File: config.mk
export PLATFORM = asap7
export DESIGN_NAME = ahb_lite_master_arb
export DESIGN_NICKNAME = d
export VERILOG_FILES = /design/src/rtl/ahb_lite_master_arb.sv
export SDC_FILE = /design/constraint.sdc
export NUM_CORES = 1
export LEC_CHECK = 0
export BUFFER_PORTS_ARGS = -buffer_cell BUFx4_ASAP7_75t_R
export CAP_MARGIN = 20
export CORE_UTILIZATION = 48
export CORNER = TC
export DETAILED_ROUTE_END_ITERATION = 10
export MAX_ROUTING_LAYER = M5
export PLACE_DENSITY = 0.85
export SKIP_CTS_REPAIR_TIMING = 1
export SYNTH_ARGS = -nofsm -noshare
export SYNTH_HDL_FRONTEND = slang
export SYNTH_SLANG_ARGS = --single-unit
export TNS_END_PERCENT = 100
File: constraint.sdc
# times in ps, capacitances in fF
create_clock -name HCLK -period 330 [get_ports HCLK]
set_input_delay 49.5 -clock HCLK [delete_from_list [all_inputs] [get_ports HCLK]]
set_output_delay 49.5 -clock HCLK [all_outputs]
set_load 2 [all_outputs]
File: src/rtl/ahb_lite_master_arb.sv
// Two-master AHB-lite arbiter: one-entry address buffer per master, registered
// bus address phase, data-phase signals steered by a one-hot owner.
module ahb_lite_master_arb #(
    parameter int unsigned RR = 0,
    parameter int unsigned AW = 32
) (
    input  logic          HCLK,
    input  logic          HRESET,
    input  logic [AW-1:0] HADDR_M0,
    input  logic [1:0]    HTRANS_M0,
    input  logic          HWRITE_M0,
    input  logic [2:0]    HSIZE_M0,
    input  logic [31:0]   HWDATA_M0,
    output logic          HREADY_M0,
    output logic [31:0]   HRDATA_M0,
    input  logic [AW-1:0] HADDR_M1,
    input  logic [1:0]    HTRANS_M1,
    input  logic          HWRITE_M1,
    input  logic [2:0]    HSIZE_M1,
    input  logic [31:0]   HWDATA_M1,
    output logic          HREADY_M1,
    output logic [31:0]   HRDATA_M1,
    output logic [AW-1:0] HADDR,
    output logic [1:0]    HTRANS,
    output logic          HWRITE,
    output logic [2:0]    HSIZE,
    output logic [31:0]   HWDATA,
    input  logic          HREADY,
    input  logic [31:0]   HRDATA,
    output logic [1:0]    DP_OWNER
);
    typedef enum logic [1:0] {ST_IDLE, ST_PEND, ST_ADDR, ST_DATA} state_e;

    state_e        m0_state_q, m0_state_d;
    state_e        m1_state_q, m1_state_d;
    logic [AW-1:0] m0_addr_q, m0_addr_d, m1_addr_q, m1_addr_d;
    logic          m0_write_q, m0_write_d, m1_write_q, m1_write_d;
    logic [2:0]    m0_size_q, m0_size_d, m1_size_q, m1_size_d;
    logic [AW-1:0] haddr_q, haddr_d;
    logic [1:0]    htrans_q, htrans_d;
    logic          hwrite_q, hwrite_d;
    logic [2:0]    hsize_q, hsize_d;
    logic          last_grant_q, last_grant_d;

    logic req_m0, req_m1, pend_m0, pend_m1;
    logic grant_m1, load, cap_m0, cap_m1;
    logic unused_trans;

    // SEQ is reissued as NONSEQ, so only the request bit of HTRANS matters.
    assign unused_trans = HTRANS_M0[0] ^ HTRANS_M1[0];

    function automatic state_e next_state(input state_e cur, input logic req,
                                          input logic granted, input logic rdy);
        state_e nxt;
        nxt = cur;
        case (cur)
            ST_IDLE: if (req) nxt = ST_PEND;
            ST_PEND: if (granted) nxt = ST_ADDR;
            ST_ADDR: if (rdy) nxt = ST_DATA;
            ST_DATA: if (rdy) nxt = req ? ST_PEND : ST_IDLE;
            default: nxt = ST_IDLE;
        endcase
        return nxt;
    endfunction

    always_comb begin
        req_m0  = HTRANS_M0[1];
        req_m1  = HTRANS_M1[1];
        pend_m0 = (m0_state_q == ST_PEND);
        pend_m1 = (m1_state_q == ST_PEND);
        load    = HREADY && (pend_m0 || pend_m1);

        // A lone candidate always wins; the mode only breaks ties.
        if (pend_m0 && pend_m1) grant_m1 = (RR != 0) ? ~last_grant_q : 1'b0;
        else                    grant_m1 = pend_m1;

        cap_m0 = req_m0 && ((m0_state_q == ST_IDLE) || ((m0_state_q == ST_DATA) && HREADY));
        cap_m1 = req_m1 && ((m1_state_q == ST_IDLE) || ((m1_state_q == ST_DATA) && HREADY));

        m0_state_d = next_state(m0_state_q, req_m0, load && !grant_m1, HREADY);
        m1_state_d = next_state(m1_state_q, req_m1, load && grant_m1, HREADY);

        m0_addr_d  = cap_m0 ? HADDR_M0  : m0_addr_q;
        m0_write_d = cap_m0 ? HWRITE_M0 : m0_write_q;
        m0_size_d  = cap_m0 ? HSIZE_M0  : m0_size_q;
        m1_addr_d  = cap_m1 ? HADDR_M1  : m1_addr_q;
        m1_write_d = cap_m1 ? HWRITE_M1 : m1_write_q;
        m1_size_d  = cap_m1 ? HSIZE_M1  : m1_size_q;

        haddr_d      = haddr_q;
        htrans_d     = htrans_q;
        hwrite_d     = hwrite_q;
        hsize_d      = hsize_q;
        last_grant_d = last_grant_q;
        if (load) begin
            haddr_d      = grant_m1 ? m1_addr_q  : m0_addr_q;
            hwrite_d     = grant_m1 ? m1_write_q : m0_write_q;
            hsize_d      = grant_m1 ? m1_size_q  : m0_size_q;
            htrans_d     = 2'b10;
            last_grant_d = grant_m1;
        end else if (HREADY) begin
            htrans_d = 2'b00;
        end
    end

    always_ff @(posedge HCLK) begin
        if (HRESET) begin
            m0_state_q   <= ST_IDLE;
            m1_state_q   <= ST_IDLE;
            m0_addr_q    <= '0;
            m0_write_q   <= 1'b0;
            m0_size_q    <= '0;
            m1_addr_q    <= '0;
            m1_write_q   <= 1'b0;
            m1_size_q    <= '0;
            haddr_q      <= '0;
            htrans_q     <= 2'b00;
            hwrite_q     <= 1'b0;
            hsize_q      <= '0;
            last_grant_q <= 1'b1;
        end else begin
            m0_state_q   <= m0_state_d;
            m1_state_q   <= m1_state_d;
            m0_addr_q    <= m0_addr_d;
            m0_write_q   <= m0_write_d;
            m0_size_q    <= m0_size_d;
            m1_addr_q    <= m1_addr_d;
            m1_write_q   <= m1_write_d;
            m1_size_q    <= m1_size_d;
            haddr_q      <= haddr_d;
            htrans_q     <= htrans_d;
            hwrite_q     <= hwrite_d;
            hsize_q      <= hsize_d;
            last_grant_q <= last_grant_d;
        end
    end

    always_comb begin
        DP_OWNER  = {m1_state_q == ST_DATA, m0_state_q == ST_DATA};
        HREADY_M0 = (m0_state_q == ST_IDLE) || ((m0_state_q == ST_DATA) && HREADY);
        HREADY_M1 = (m1_state_q == ST_IDLE) || ((m1_state_q == ST_DATA) && HREADY);
        HRDATA_M0 = HRDATA;
        HRDATA_M1 = HRDATA;
        if (DP_OWNER[0])      HWDATA = HWDATA_M0;
        else if (DP_OWNER[1]) HWDATA = HWDATA_M1;
        else                  HWDATA = '0;
        HADDR  = haddr_q;
        HTRANS = htrans_q;
        HWRITE = hwrite_q;
        HSIZE  = hsize_q;
    end
endmodule

=== After elaboration in Yosys (flattened, before gate mapping) ===
Index checks and enable logic that the tools add are counted.

* Equal/unequal tests: 14
* Multiplexer cells: 19
* Reduce and logical (&&, ||, !) cells: 17

{| class="wikitable"
|+ Operators by type and width
! operator !! count
|-
| 32-bit 2-to-1 mux || 3
|-
| 2-bit 2-to-1 mux || 9
|-
| 2-bit case mux with 4 select lines || 2
|-
| 2-bit != test (second input constant) || 6
|-
| 2-bit == test (second input constant) || 4
|-
| 1-bit logical AND || 8
|-
| 4-bit AND reduction || 2
|-
| 2-bit by 1-bit == test with 1-bit output (second input constant) || 2
|-
| 2-bit zero test || 2
|-
| 1-bit 2-to-1 mux || 4
|-
| 2-bit by 1-bit != test with 1-bit output (second input constant) || 2
|-
| 1-bit logical OR || 3
|-
| 3-bit 2-to-1 mux || 1
|-
| 2-bit nonzero test || 1
|-
| 1-bit zero test || 1
|}

* Bits in registers: 113
* Bits of input ports: 175
* Output and inout port bits: 138
* Word-level logic and storage cells: 62

=== Logic depth before layout (Yosys ltp) ===
Gate-level depths: netlist of the first run.

* Depth after elaboration: 7
* Mapped depth: 7
* Depth with buffers taken out: 4

=== Worst setup path before layout of the first run ===
OpenSTA, ideal clock, no wires.

* Kind: register to register
* From: reg m0_state_q[0]
* To: reg haddr_q[21] (netlist: HADDR[21])
* Setup time: 21.6 ps
* Data arrival time: 231.0 ps
* Data required time: 308.4 ps
* Setup slack: 77.5 ps
* Cell stages (with the launch flop): 7
* Buffers on the path: 2
* Period minus slack after synthesis: 252.5 ps
* Cells stage by stage: DFFHQNx1 INVx2 AO22x1 AO21x1 BUFx6f BUFx12f OAI22x1

* Longest elaborated chain between the ends: 4
* Elaborated cells between the ends (all ways): 6

{| class="wikitable"
|+ Ends and longest elaborated chain
! item !! line !! RTL
|-
| start: declaration || 34 || <nowiki>state_e m0_state_q, m0_state_d;</nowiki>
|-
| start signal: assignment || 122 || <nowiki>m0_state_q <= m0_state_d;</nowiki>
|-
| 2-bit by 1-bit == test with 1-bit output (*) || 69 || <nowiki>pend_m0 = (m0_state_q == ST_PEND);</nowiki>
|-
| 1-bit logical AND || 74 || <nowiki>if (pend_m0 && pend_m1) grant_m1 = (RR != 0) ? ~last_grant_q : 1'b0;</nowiki>
|-
| 1-bit 2-to-1 mux || 74 ||
|-
| 32-bit 2-to-1 mux || 96 || <nowiki>haddr_d = grant_m1 ? m1_addr_q : m0_addr_q;</nowiki>
|-
| end signal: assignment || 130 || <nowiki>haddr_q <= haddr_d;</nowiki>
|-
| end: declaration || 39 || <nowiki>logic [AW-1:0] haddr_q, haddr_d;</nowiki>
|}

Every way passes the cells marked *; elsewhere a longest branch is shown, timed or not.
A chain may end at the register's enable or synchronous reset.

=== Worst setup path after layout of the first run ===
* From: reg m1_state_q[1]
* To: out HWDATA[17]

* Longest elaborated chain between the ends: 3

{| class="wikitable"
|+ Ends and longest elaborated chain
! item !! line !! RTL
|-
| start: declaration || 35 || <nowiki>state_e m1_state_q, m1_state_d;</nowiki>
|-
| start signal: assignment || 123 || <nowiki>m1_state_q <= m1_state_d;</nowiki>
|-
| 2-bit == test || 139 || <nowiki>DP_OWNER = {m1_state_q == ST_DATA, m0_state_q == ST_DATA};</nowiki>
|-
| 32-bit 2-to-1 mux || 145 || <nowiki>else if (DP_OWNER[1]) HWDATA = HWDATA_M1;</nowiki>
|-
| 32-bit 2-to-1 mux || 144 || <nowiki>if (DP_OWNER[0]) HWDATA = HWDATA_M0;</nowiki>
|-
| end: declaration || 27 || <nowiki>output logic [31:0] HWDATA,</nowiki>
|}

Every way passes these cells.

==> results.toml, run 1 <==
[setup_path]
cp_data_arrival_time_ps = 282
worst_ep_required_time_ps = 281
critical_path.startpoint_type = "register"
critPathMaxFanout = 8
endpoint_kind = "primary output"
worstSetupPathType = "reg -> out"

[outcome]
status = "finished, violations left"
violations = "negative setup slack"

[layout]
n_fill_cell = 742
antenna_cells = 0
final_net_count = 958
finish.instance_area_um2 = 105.7
finalCoreUtilization_pct = 64.84
ratio_of_cells_with_drive_above_1_in_the_final_layout_pct = 47.99
layout-area-overhead-vs-synth_pct = 32.16

[sta]
fmax_mhz = 3013
fin_skew_ps = 4.786
postLayoutSetupSlackWorst_ps = -1.933
slew-limit-headroom_pct = 59.47
hold-worst-slack_ps = 3.009
drv_slew = 0
finalCritPeriodShare_pct = 100.6
worst_pin_slew_ps = 129.7
final.min_clock_period_ps = 331.9
report.final.hold_viol_count = 0
grt_setup_unrepaired = "true"
finalSetupViolations = 9

[floorplanning]
dieWidth_um = 14.91
rows = 47
dieHeight_um = 14.91
fp.coreArea_um2 = 163.1
floorplan.initialDensity_pct = 49.06
floorplan.die_area_um2 = 222.3
pin_count = 313

[grt]
grt_use_total_pct = 15.22
grt_max_degree = 72
grt-ovfl-total = 0
grt_pass1_wl_mm = 3.319
grt_pass1_vias = 6369

[clock_network]
clock_sink_count = 113
h-tree-depth = 4
cts.path.max_buffers = 2
worst_setup_hold_path_clk_slew_ps = 14
cts_inserted_buffers = 17
clock-root-buffer = "BUFx4"
worstSkewPairLatency_ps = 83
tritoncts = "done"

[drt]
detailedRoute.firstIterationViolations = 192
wl_per_cell_um = 2.570
drt_antenna_net_count = 0
wl_m3_mm = 1.033
wl_m2_um = 733
m4_wirelength_um = 352
vias_per_inst = 7.783
drcViolationCount = 0
detail_route.first_pass.iterations = 4
route.final.wire_length_mm = 2.287
detailroute.via_count = 6927

[placement]
place_ws_ps = 39.66
post_dp_cell_area_um2 = 95.62
dpl.hpwl_mm = 1.527
io_buffers = 213
gp_routability_congestion = 0.7140

[logic_synthesis]
yosys_warnings = 1
synth.yosys.seq_area_share_pct = 41.18
syn_avg_cell_area_um2 = 0.1266
synth-async-reset-ratio_pct = 0
post_synthesis_register_bit_count = 113
synth_fp_nets = 807
synth_area_leader_cell = "DFFHQNx1"
leading_post_synthesis_cells_by_instance_count = "113 x DFFHQNx1, 112 x INVx1, 105 x BUFx2, 77 x AO21x1, 75 x OA211x2"
post_synth_inst_count = 632
synthesis.area_um2 = 80.02
synth.area.top_cells = "DFFHQNx1 41%, OA211x2 11%, AO32x1 9.9%"
ys.flop_type = "DFFHQNx1"
yosysMostFrequentCell = "DFFHQNx1"
netlist-cell-type-count = 26
share_of_the_synthesized_area_in_the_top_cell_type_pct = 41.18

[flow_run]
maxCapViolations = 0

[pwr]
p_per_area_nw_per_um2 = 13200
ir_worst_vdd_mv = 5.135
power.leakage_nw = 104.8
total_power_mw = 1.396

[worst_hold_path]
min_path_type = "in -> reg"
[layer usage]
| metal | part of all wire (%) | vias up | track usage (%) |
|---|---|---|---|
| M1 | - | 2491 | - |
| M2 | 32 | 3427 | 25.62 |
| M3 | 45 | 748 | 20.91 |
| M4 | 15 | 261 | 5.704 |
| M5 | 7.3 | 0 | 5.679 |
| M6 | 0 | 0 | - |
| M7 | 0 | - | - |
[cell families (layout without fill, tap and decap cells)]
logic type               Yosys count  in the layout  share of synthesized area, %
flip-flops                       113            113                         41.18
AND/OR/NAND/NOR                   17             17                         2.278
other                              1              1                       0.05466
adder cells (fa/ha/maj)            1              1                        0.1640
buffers and inverters            239            400                         19.62
AO/OA/AOI/OAI                    261            264                         36.70
[flip-flops by register name, summed over array words and instances (netlist names)]
register	cells
HWRITE	1
m1_write_q	1
m1_size_q	3
m0_size_q	3
HTRANS	1
m0_addr_q	32
HSIZE	3
m1_addr_q	32
m1_state_q	2
m0_write_q	1
m0_state_q	2
HADDR	32
[cell type report]
cell class,instances,area (µm²),share of cell area [%]
flip-flops and latches,113,32.99,31.20
repair buffers,254,26.64,25.19
clock buffers,27,6.167,5.832
well taps,94,2.741,2.592
inverters,114,5.030,4.757
tie cells,1,0.04374,0.04136
multi-input cells,282,31.67,29.95
clock inverters,5,0.4666,0.4412
[cell usage in the layout (no fill, tap or decap), types with 5 or more instances in the layout]
cell | netlist | routed
AO21x1 | 77 | 74
BUFx6f | 8 | 8
OA211x2 | 75 | 75
BUFx2 | 105 | 5
BUFx10 | 0 | 20
BUFx3 | 4 | 26
NAND2x1 | 5 | 5
DFFHQNx1 | 113 | 110
AO32x1 | 68 | 68
INVx1 | 112 | 111
BUFx4 | 0 | 183
OAI22x1 | 36 | 36
BUFx4f | 4 | 32
[per-stage QoR]
step | TNS (ps) | instances
2_1_floorplan | 0 | 632
4_1_cts | -1498 | 863
3_3_place_gp | 0 | 831
5_1_grt | -209.4 | 890
6_report | -5.312 | 890
3_5_place_dp | 0 | 831
[power by group]
group / leakage (nW) / internal (mW) / switching [mW]
registers: 25.6 / 0.470 / 0.0274
logic: 69.2 / 0.174 / 0.137
clock network: 9.96 / 0.402 / 0.185
[critical path, stage by stage, from the launching register on]
cell and delay (ps):
DFFHQNx2 72, NOR2x2 26, OA21x2 36, AO32x1 39, BUFx4f 23
[worst paths after layout]
check	start	to	slack, ps	cells after the start
max	m1_state_q[1]$_SDFFE_PP0P_	HWDATA[17]	-2	4
min	HREADY	m0_state_q[1]$_SDFFE_PP0P_	3	3
max reg2reg	m0_state_q[1]$_SDFFE_PP0P_	HADDR[10]$_SDFFE_PP0P_	40	5
min reg2reg	HADDR[19]$_SDFFE_PP0P_	HADDR[19]$_SDFFE_PP0P_	52	1
Power figures use the tool's default switching activity.
==> run 2, diff against run 1 <==
--- a/config.mk
+++ b/config.mk
@@ -10,6 +10,7 @@
 export CORE_UTILIZATION = 48
 export CORNER = TC
 export DETAILED_ROUTE_END_ITERATION = 10
+export HOLD_SLACK_MARGIN = 15.0
 export MAX_ROUTING_LAYER = M5
 export PLACE_DENSITY = 0.85
 export SKIP_CTS_REPAIR_TIMING = 1
==> run 2 against run 1 <==
The run still ends with negative setup slack unresolved; via count is 4.6% higher; flip-flop and latch count stayed put; clock power hardly changed; critical path depth stayed put.
==> results.toml, run 2 (same netlist as run 1, synthesis figures left out) <==
[floorplanning]
floorplan.die_area_um2 = 222.3
dieHeight_um = 14.91
dieWidth_um = 14.91
floorplan.initialDensity_pct = 49.06
pin_count = 313
fp.coreArea_um2 = 163.1
rows = 47

[drt]
wl_per_cell_um = 2.451
detailedRoute.firstIterationViolations = 192
vias_per_inst = 7.537
detail_route.first_pass.iterations = 4
drcViolationCount = 0
drt_antenna_net_count = 0
route.final.wire_length_mm = 2.355
detailroute.via_count = 7243

[sta]
grt_setup_unrepaired = "true"
finalSetupViolations = 10
report.final.hold_viol_count = 0
fmax_mhz = 3007
fin_skew_ps = 5.125
slew-limit-headroom_pct = 59.57
postLayoutSetupSlackWorst_ps = -2.547
hold-worst-slack_ps = 18.69
finalCritPeriodShare_pct = 100.8
final.min_clock_period_ps = 332.5
worst_pin_slew_ps = 129.4
drv_slew = 0

[clock_network]
worstSkewPairLatency_ps = 84
tritoncts = "done"
cts.path.max_buffers = 2
clock-root-buffer = "BUFx4"
h-tree-depth = 4
clock_sink_count = 113
cts_inserted_buffers = 17
worst_setup_hold_path_clk_slew_ps = 14

[layout]
final_common_cell = "BUFx4"
final_net_count = 1029
n_fill_cell = 691
finish.instance_area_um2 = 110.9
antenna_cells = 0
most-common-layout-cells = "183 x BUFx4, 111 x INVx1, 110 x DFFHQNx1"
ratio_of_cells_with_drive_above_1_in_the_final_layout_pct = 52.25
layout-area-overhead-vs-synth_pct = 38.63
layoutNonFillerInstCount = 961

[setup_path]
cp-endpoint = "HWDATA[17]"
worstSetupPathType = "reg -> out"
endpoint_kind = "primary output"
worst_path_largest_cell_delay_ps = 72
worst_r2r_endpoint = "m1_addr_q[13]$_SDFFE_PP0P_"
path_delay_family = "compound AO/OA/AOI/OAI gates"
ff2ff_setup_slack_ps = 43
worst_ep_required_time_ps = 281
crit_chain = "NOR2x2 -> OA21x2 -> AO32x1 -> BUFx4f"
critPathMaxFanout = 8
reg2reg_from = "m1_state_q[1]$_SDFFE_PP0P_"
r2r.worst_path.cells = 6
critical_path_depth = 4
critPathSlowestCell = "DFFHQNx2"
cp_num_buf_inv = 1
cp-startpoint = "m1_state_q[1]$_SDFFE_PP0P_"
critical_path.startpoint_type = "register"
cp_data_arrival_time_ps = 283

[pwr]
p_per_area_nw_per_um2 = 12720
power.leakage_nw = 109.7
ir_worst_vdd_mv = 5.139

[grt]
grt_pass1_vias = 6369
grt_max_degree = 72
grt_use_total_pct = 15.22
grt-ovfl-total = 0
grt_pass1_wl_mm = 3.319

[placement]
io_buffers = 213
post_dp_cell_area_um2 = 95.62
numPlacedInstances = 831
dpl.hpwl_mm = 1.527
gp_routability_congestion = 0.7140

[worst_hold_path]
min_path_type = "in -> reg"
holdPathStages = 4

[outcome]
status = "finished, violations left"
violations = "negative setup slack"

[flow_run]
maxCapViolations = 0
run 2: report_power, final:
group	switching, mW	total [mW]	leakage [nW]	internal, mW
sequential	0.0274	0.498	25.6	0.470
clock	0.185	0.587	9.96	0.402
combinational	0.142	0.327	74.1	0.185
run 2: how the worst min path moves through the flow:
stage / start / end / slack, ps
2_1_floorplan: HRESET / m1_state_q[1]$_SDFFE_PP0P_ / 45
3_3_place_gp: HADDR[15]$_SDFFE_PP0P_ / HADDR[15]$_SDFFE_PP0P_ / 52
3_5_place_dp: HADDR[19]$_SDFFE_PP0P_ / HADDR[19]$_SDFFE_PP0P_ / 52
4_1_cts: HRESET / m1_state_q[1]$_SDFFE_PP0P_ / -15
5_1_grt: HRESET / m1_addr_q[24]$_SDFFE_PP0P_ / 17
6_report: HREADY / m0_state_q[1]$_SDFFE_PP0P_ / 19
run 2: layer usage:
metal / GRT usage, % / vias up / wire length [µm]
M3: 20.91 / 751 / 1089
M4: 5.704 / 255 / 346
M2: 25.62 / 3604 / 752
M5: 5.679 / 0 / 167
M6: - / 0 / 0
M7: - / - / 0
M1: - / 2633 / -
run 2: layout make-up:
type	count	area [µm²]	area share [%]
Clock buffer	27	6.167	5.560
Clock inverter	5	0.4666	0.4206
Inverter	114	5.030	4.535
Multi-Input combinational cell	282	31.67	28.55
Sequential cell	113	32.99	29.74
Tap cell	94	2.741	2.471
Tie cell	1	0.04374	0.03943
Timing Repair Buffer	325	31.81	28.68
run 2: metrics by stage:
step	utilization (%)	TNS, ps	total power, mW	setup slack [ps]
after detailed placement	58.63	0	0.7983	39.66
after global placement	58.63	0	0.7940	45.46
after CTS	62.69	-1498	1.377	-51.32
after global routing	68.01	-207.8	1.440	-8.799
final	68.01	-7.534	1.412	-2.547
after floorplan	-	0	0.7327	77.49
run 2: worst min-delay path, delay by kind of cell:
kind                   cells  cell delay, ps
and+or+nand+nor            2              25
buffers and inverters      2              42
==> run 3, diff against run 2 <==
--- a/config.mk
+++ b/config.mk
@@ -7,6 +7,7 @@
 export LEC_CHECK = 0
 export BUFFER_PORTS_ARGS = -buffer_cell BUFx4_ASAP7_75t_R
 export CAP_MARGIN = 20
+export CORE_ASPECT_RATIO = 1.75
 export CORE_UTILIZATION = 48
 export CORNER = TC
 export DETAILED_ROUTE_END_ITERATION = 10
==> run 3 against run 2 <==
Utilization is 1.3 points higher; critical endpoint is now HWDATA[4]; register-to-register slack worse by 4 ps; count of clock-buffer cells in the layout is 2 lower; non-clock buffer count is 1 higher; largest cell class unchanged; the run still ends with negative setup slack unresolved; first-iteration DRC count is 10% higher; wire length is 0.38% higher; combinational power hardly changed.
==> results.toml, run 3 (same netlist as run 1, synthesis figures left out) <==
[placement]
dpl.hpwl_mm = 1.525
gp_routability_congestion = 0.6279
numPlacedInstances = 865
io_buffers = 213

[layout]
finalCoreUtilization_pct = 69.31
multi_input_comb_area_um2 = 31.65
regArea_um2 = 32.99
most-common-layout-cells = "183 x BUFx4, 111 x INVx1, 110 x DFFHQNx1"
layoutNonFillerInstCount = 992
final_common_cell = "BUFx4"
n_fill_cell = 770
antenna_cells = 0
ratio_of_cells_with_drive_above_1_in_the_final_layout_pct = 52.19
layout-area-overhead-vs-synth_pct = 40.94
final_net_count = 1030

[grt]
grt_max_degree = 72
grt_pass1_wl_mm = 3.225
grt_use_total_pct = 14.80
grt_pass1_vias = 6285
grt-ovfl-total = 0

[clock_network]
tritoncts = "done"
clock-root-buffer = "BUFx4"
cts_inserted_buffers = 17
worst_setup_hold_path_clk_slew_ps = 15
worstSkewPairLatency_ps = 84
clock_sink_count = 113
h-tree-depth = 4
cts.path.max_buffers = 2

[floorplanning]
dieHeight_um = 19.08
rows = 62
floorplan.initialDensity_pct = 49.18
pin_count = 313
floorplan.die_area_um2 = 224.3
fp.coreArea_um2 = 162.7
dieWidth_um = 11.76

[setup_path]
critPathMaxFanout = 71
critical_path.startpoint_type = "register"
ff2ff_setup_slack_ps = 38
worst_ep_required_time_ps = 281
worst_r2r_endpoint = "HADDR[4]$_SDFFE_PP0P_"
endpoint_kind = "primary output"
worstSetupPathType = "reg -> out"
r2r.worst_path.cells = 5
cp_data_arrival_time_ps = 285
reg2reg_from = "m0_state_q[1]$_SDFFE_PP0P_"

[outcome]
status = "finished, violations left"
violations = "negative setup slack"

[drt]
m4_wirelength_um = 241
detailedRoute.firstIterationViolations = 212
wl_m3_mm = 1.218
wl_m2_um = 732
detailroute.via_count = 7228
route.final.wire_length_mm = 2.364
drcViolationCount = 0
wl_per_cell_um = 2.383
vias_per_inst = 7.286
drt_antenna_net_count = 0
detail_route.first_pass.iterations = 4

[sta]
drv_slew = 0
grt_setup_unrepaired = "true"
fin_skew_ps = 5.560
final.min_clock_period_ps = 334.8
slew-limit-headroom_pct = 60.56
fmax_mhz = 2987
finalSetupViolations = 13
worst_pin_slew_ps = 126.2
finalCritPeriodShare_pct = 101.5
postLayoutSetupSlackWorst_ps = -4.798
report.final.hold_viol_count = 0
hold-worst-slack_ps = 19.70

[worst_hold_path]
worstHoldEndpoint = "m0_state_q[1]$_SDFFE_PP0P_"
holdPathStages = 4
timing.hold.worst.start = "HREADY"
min_path_type = "in -> reg"

[pwr]
power.leakage_nw = 110.9
p_per_area_nw_per_um2 = 12730
ir_worst_vdd_mv = 7.106

[flow_run]
maxCapViolations = 0
[run 3: cell types whose count changed in the layout (fill, tap and decap cells not counted), moves of 2 or more]
cell / delta
BUFx3: -3
BUFx6f: +2
BUFx12f: +2
CKINVDCx5p33: +2
[run 3: per-stage QoR]
stage	power, mW	TNS, ps	cell area [µm²]	setup WS [ps]
floorplan	0.7327	0	80.02	77.49
global placement	0.7948	0	96.84	32.97
detailed placement	0.8006	0	96.84	25.57
CTS	1.401	-2036	104.1	-64.11
global route	1.462	-200.8	112.8	-11.08
finish	1.435	-14.97	112.8	-4.798
[run 3: report_power, final]
part           internal, mW  switching (mW)  leakage, nW
clock                 0.413           0.197         10.4
sequential            0.470          0.0275         25.6
combinational         0.185           0.142         74.9
total                  1.07           0.367          111
[run 3: critical path, stage by stage (launching register included)]
cell and delay [ps]:
DFFHQNx2 66, INVx2 16, BUFx12f 28, AO32x1 50, BUFx4f 21
[run 3: cell type report]
cell class	instances	area share, %
Tie cell	1	0.03878
Timing Repair Buffer	326	28.47
Tap cell	124	3.206
Clock inverter	7	1.008
Sequential cell	113	29.26
Multi-Input combinational cell	282	28.07
Clock buffer	25	5.469
Inverter	114	4.486
[run 3: worst max path at each step]
| stage | start | end | depth (start not counted) |
|---|---|---|---|
| finish | m0_state_q[0]$_SDFFE_PP0P_ | HWDATA[4] | 4 |
| global route | m1_state_q[1]$_SDFFE_PP0P_ | HWDATA[4] | 4 |
| CTS | m0_state_q[1]$_SDFFE_PP0P_ | HWDATA[4] | 4 |
| detailed placement | m0_state_q[1]$_SDFFE_PP0P_ | HWDATA[4] | 4 |
| global placement | m0_state_q[1]$_SDFFE_PP0P_ | HWDATA[14] | 4 |
| floorplan | m0_state_q[0]$_SDFFE_PP0P_ | HADDR[21]$_SDFFE_PP0P_ | 6 |
[run 3: routing by layer]
layer  track usage [%]  part of all wire [%]
M7                   -                     0
M6                   -                     0
M5               5.960                   7.2
M4               3.311                    10
M3               23.41                    52
M2               22.78                    31
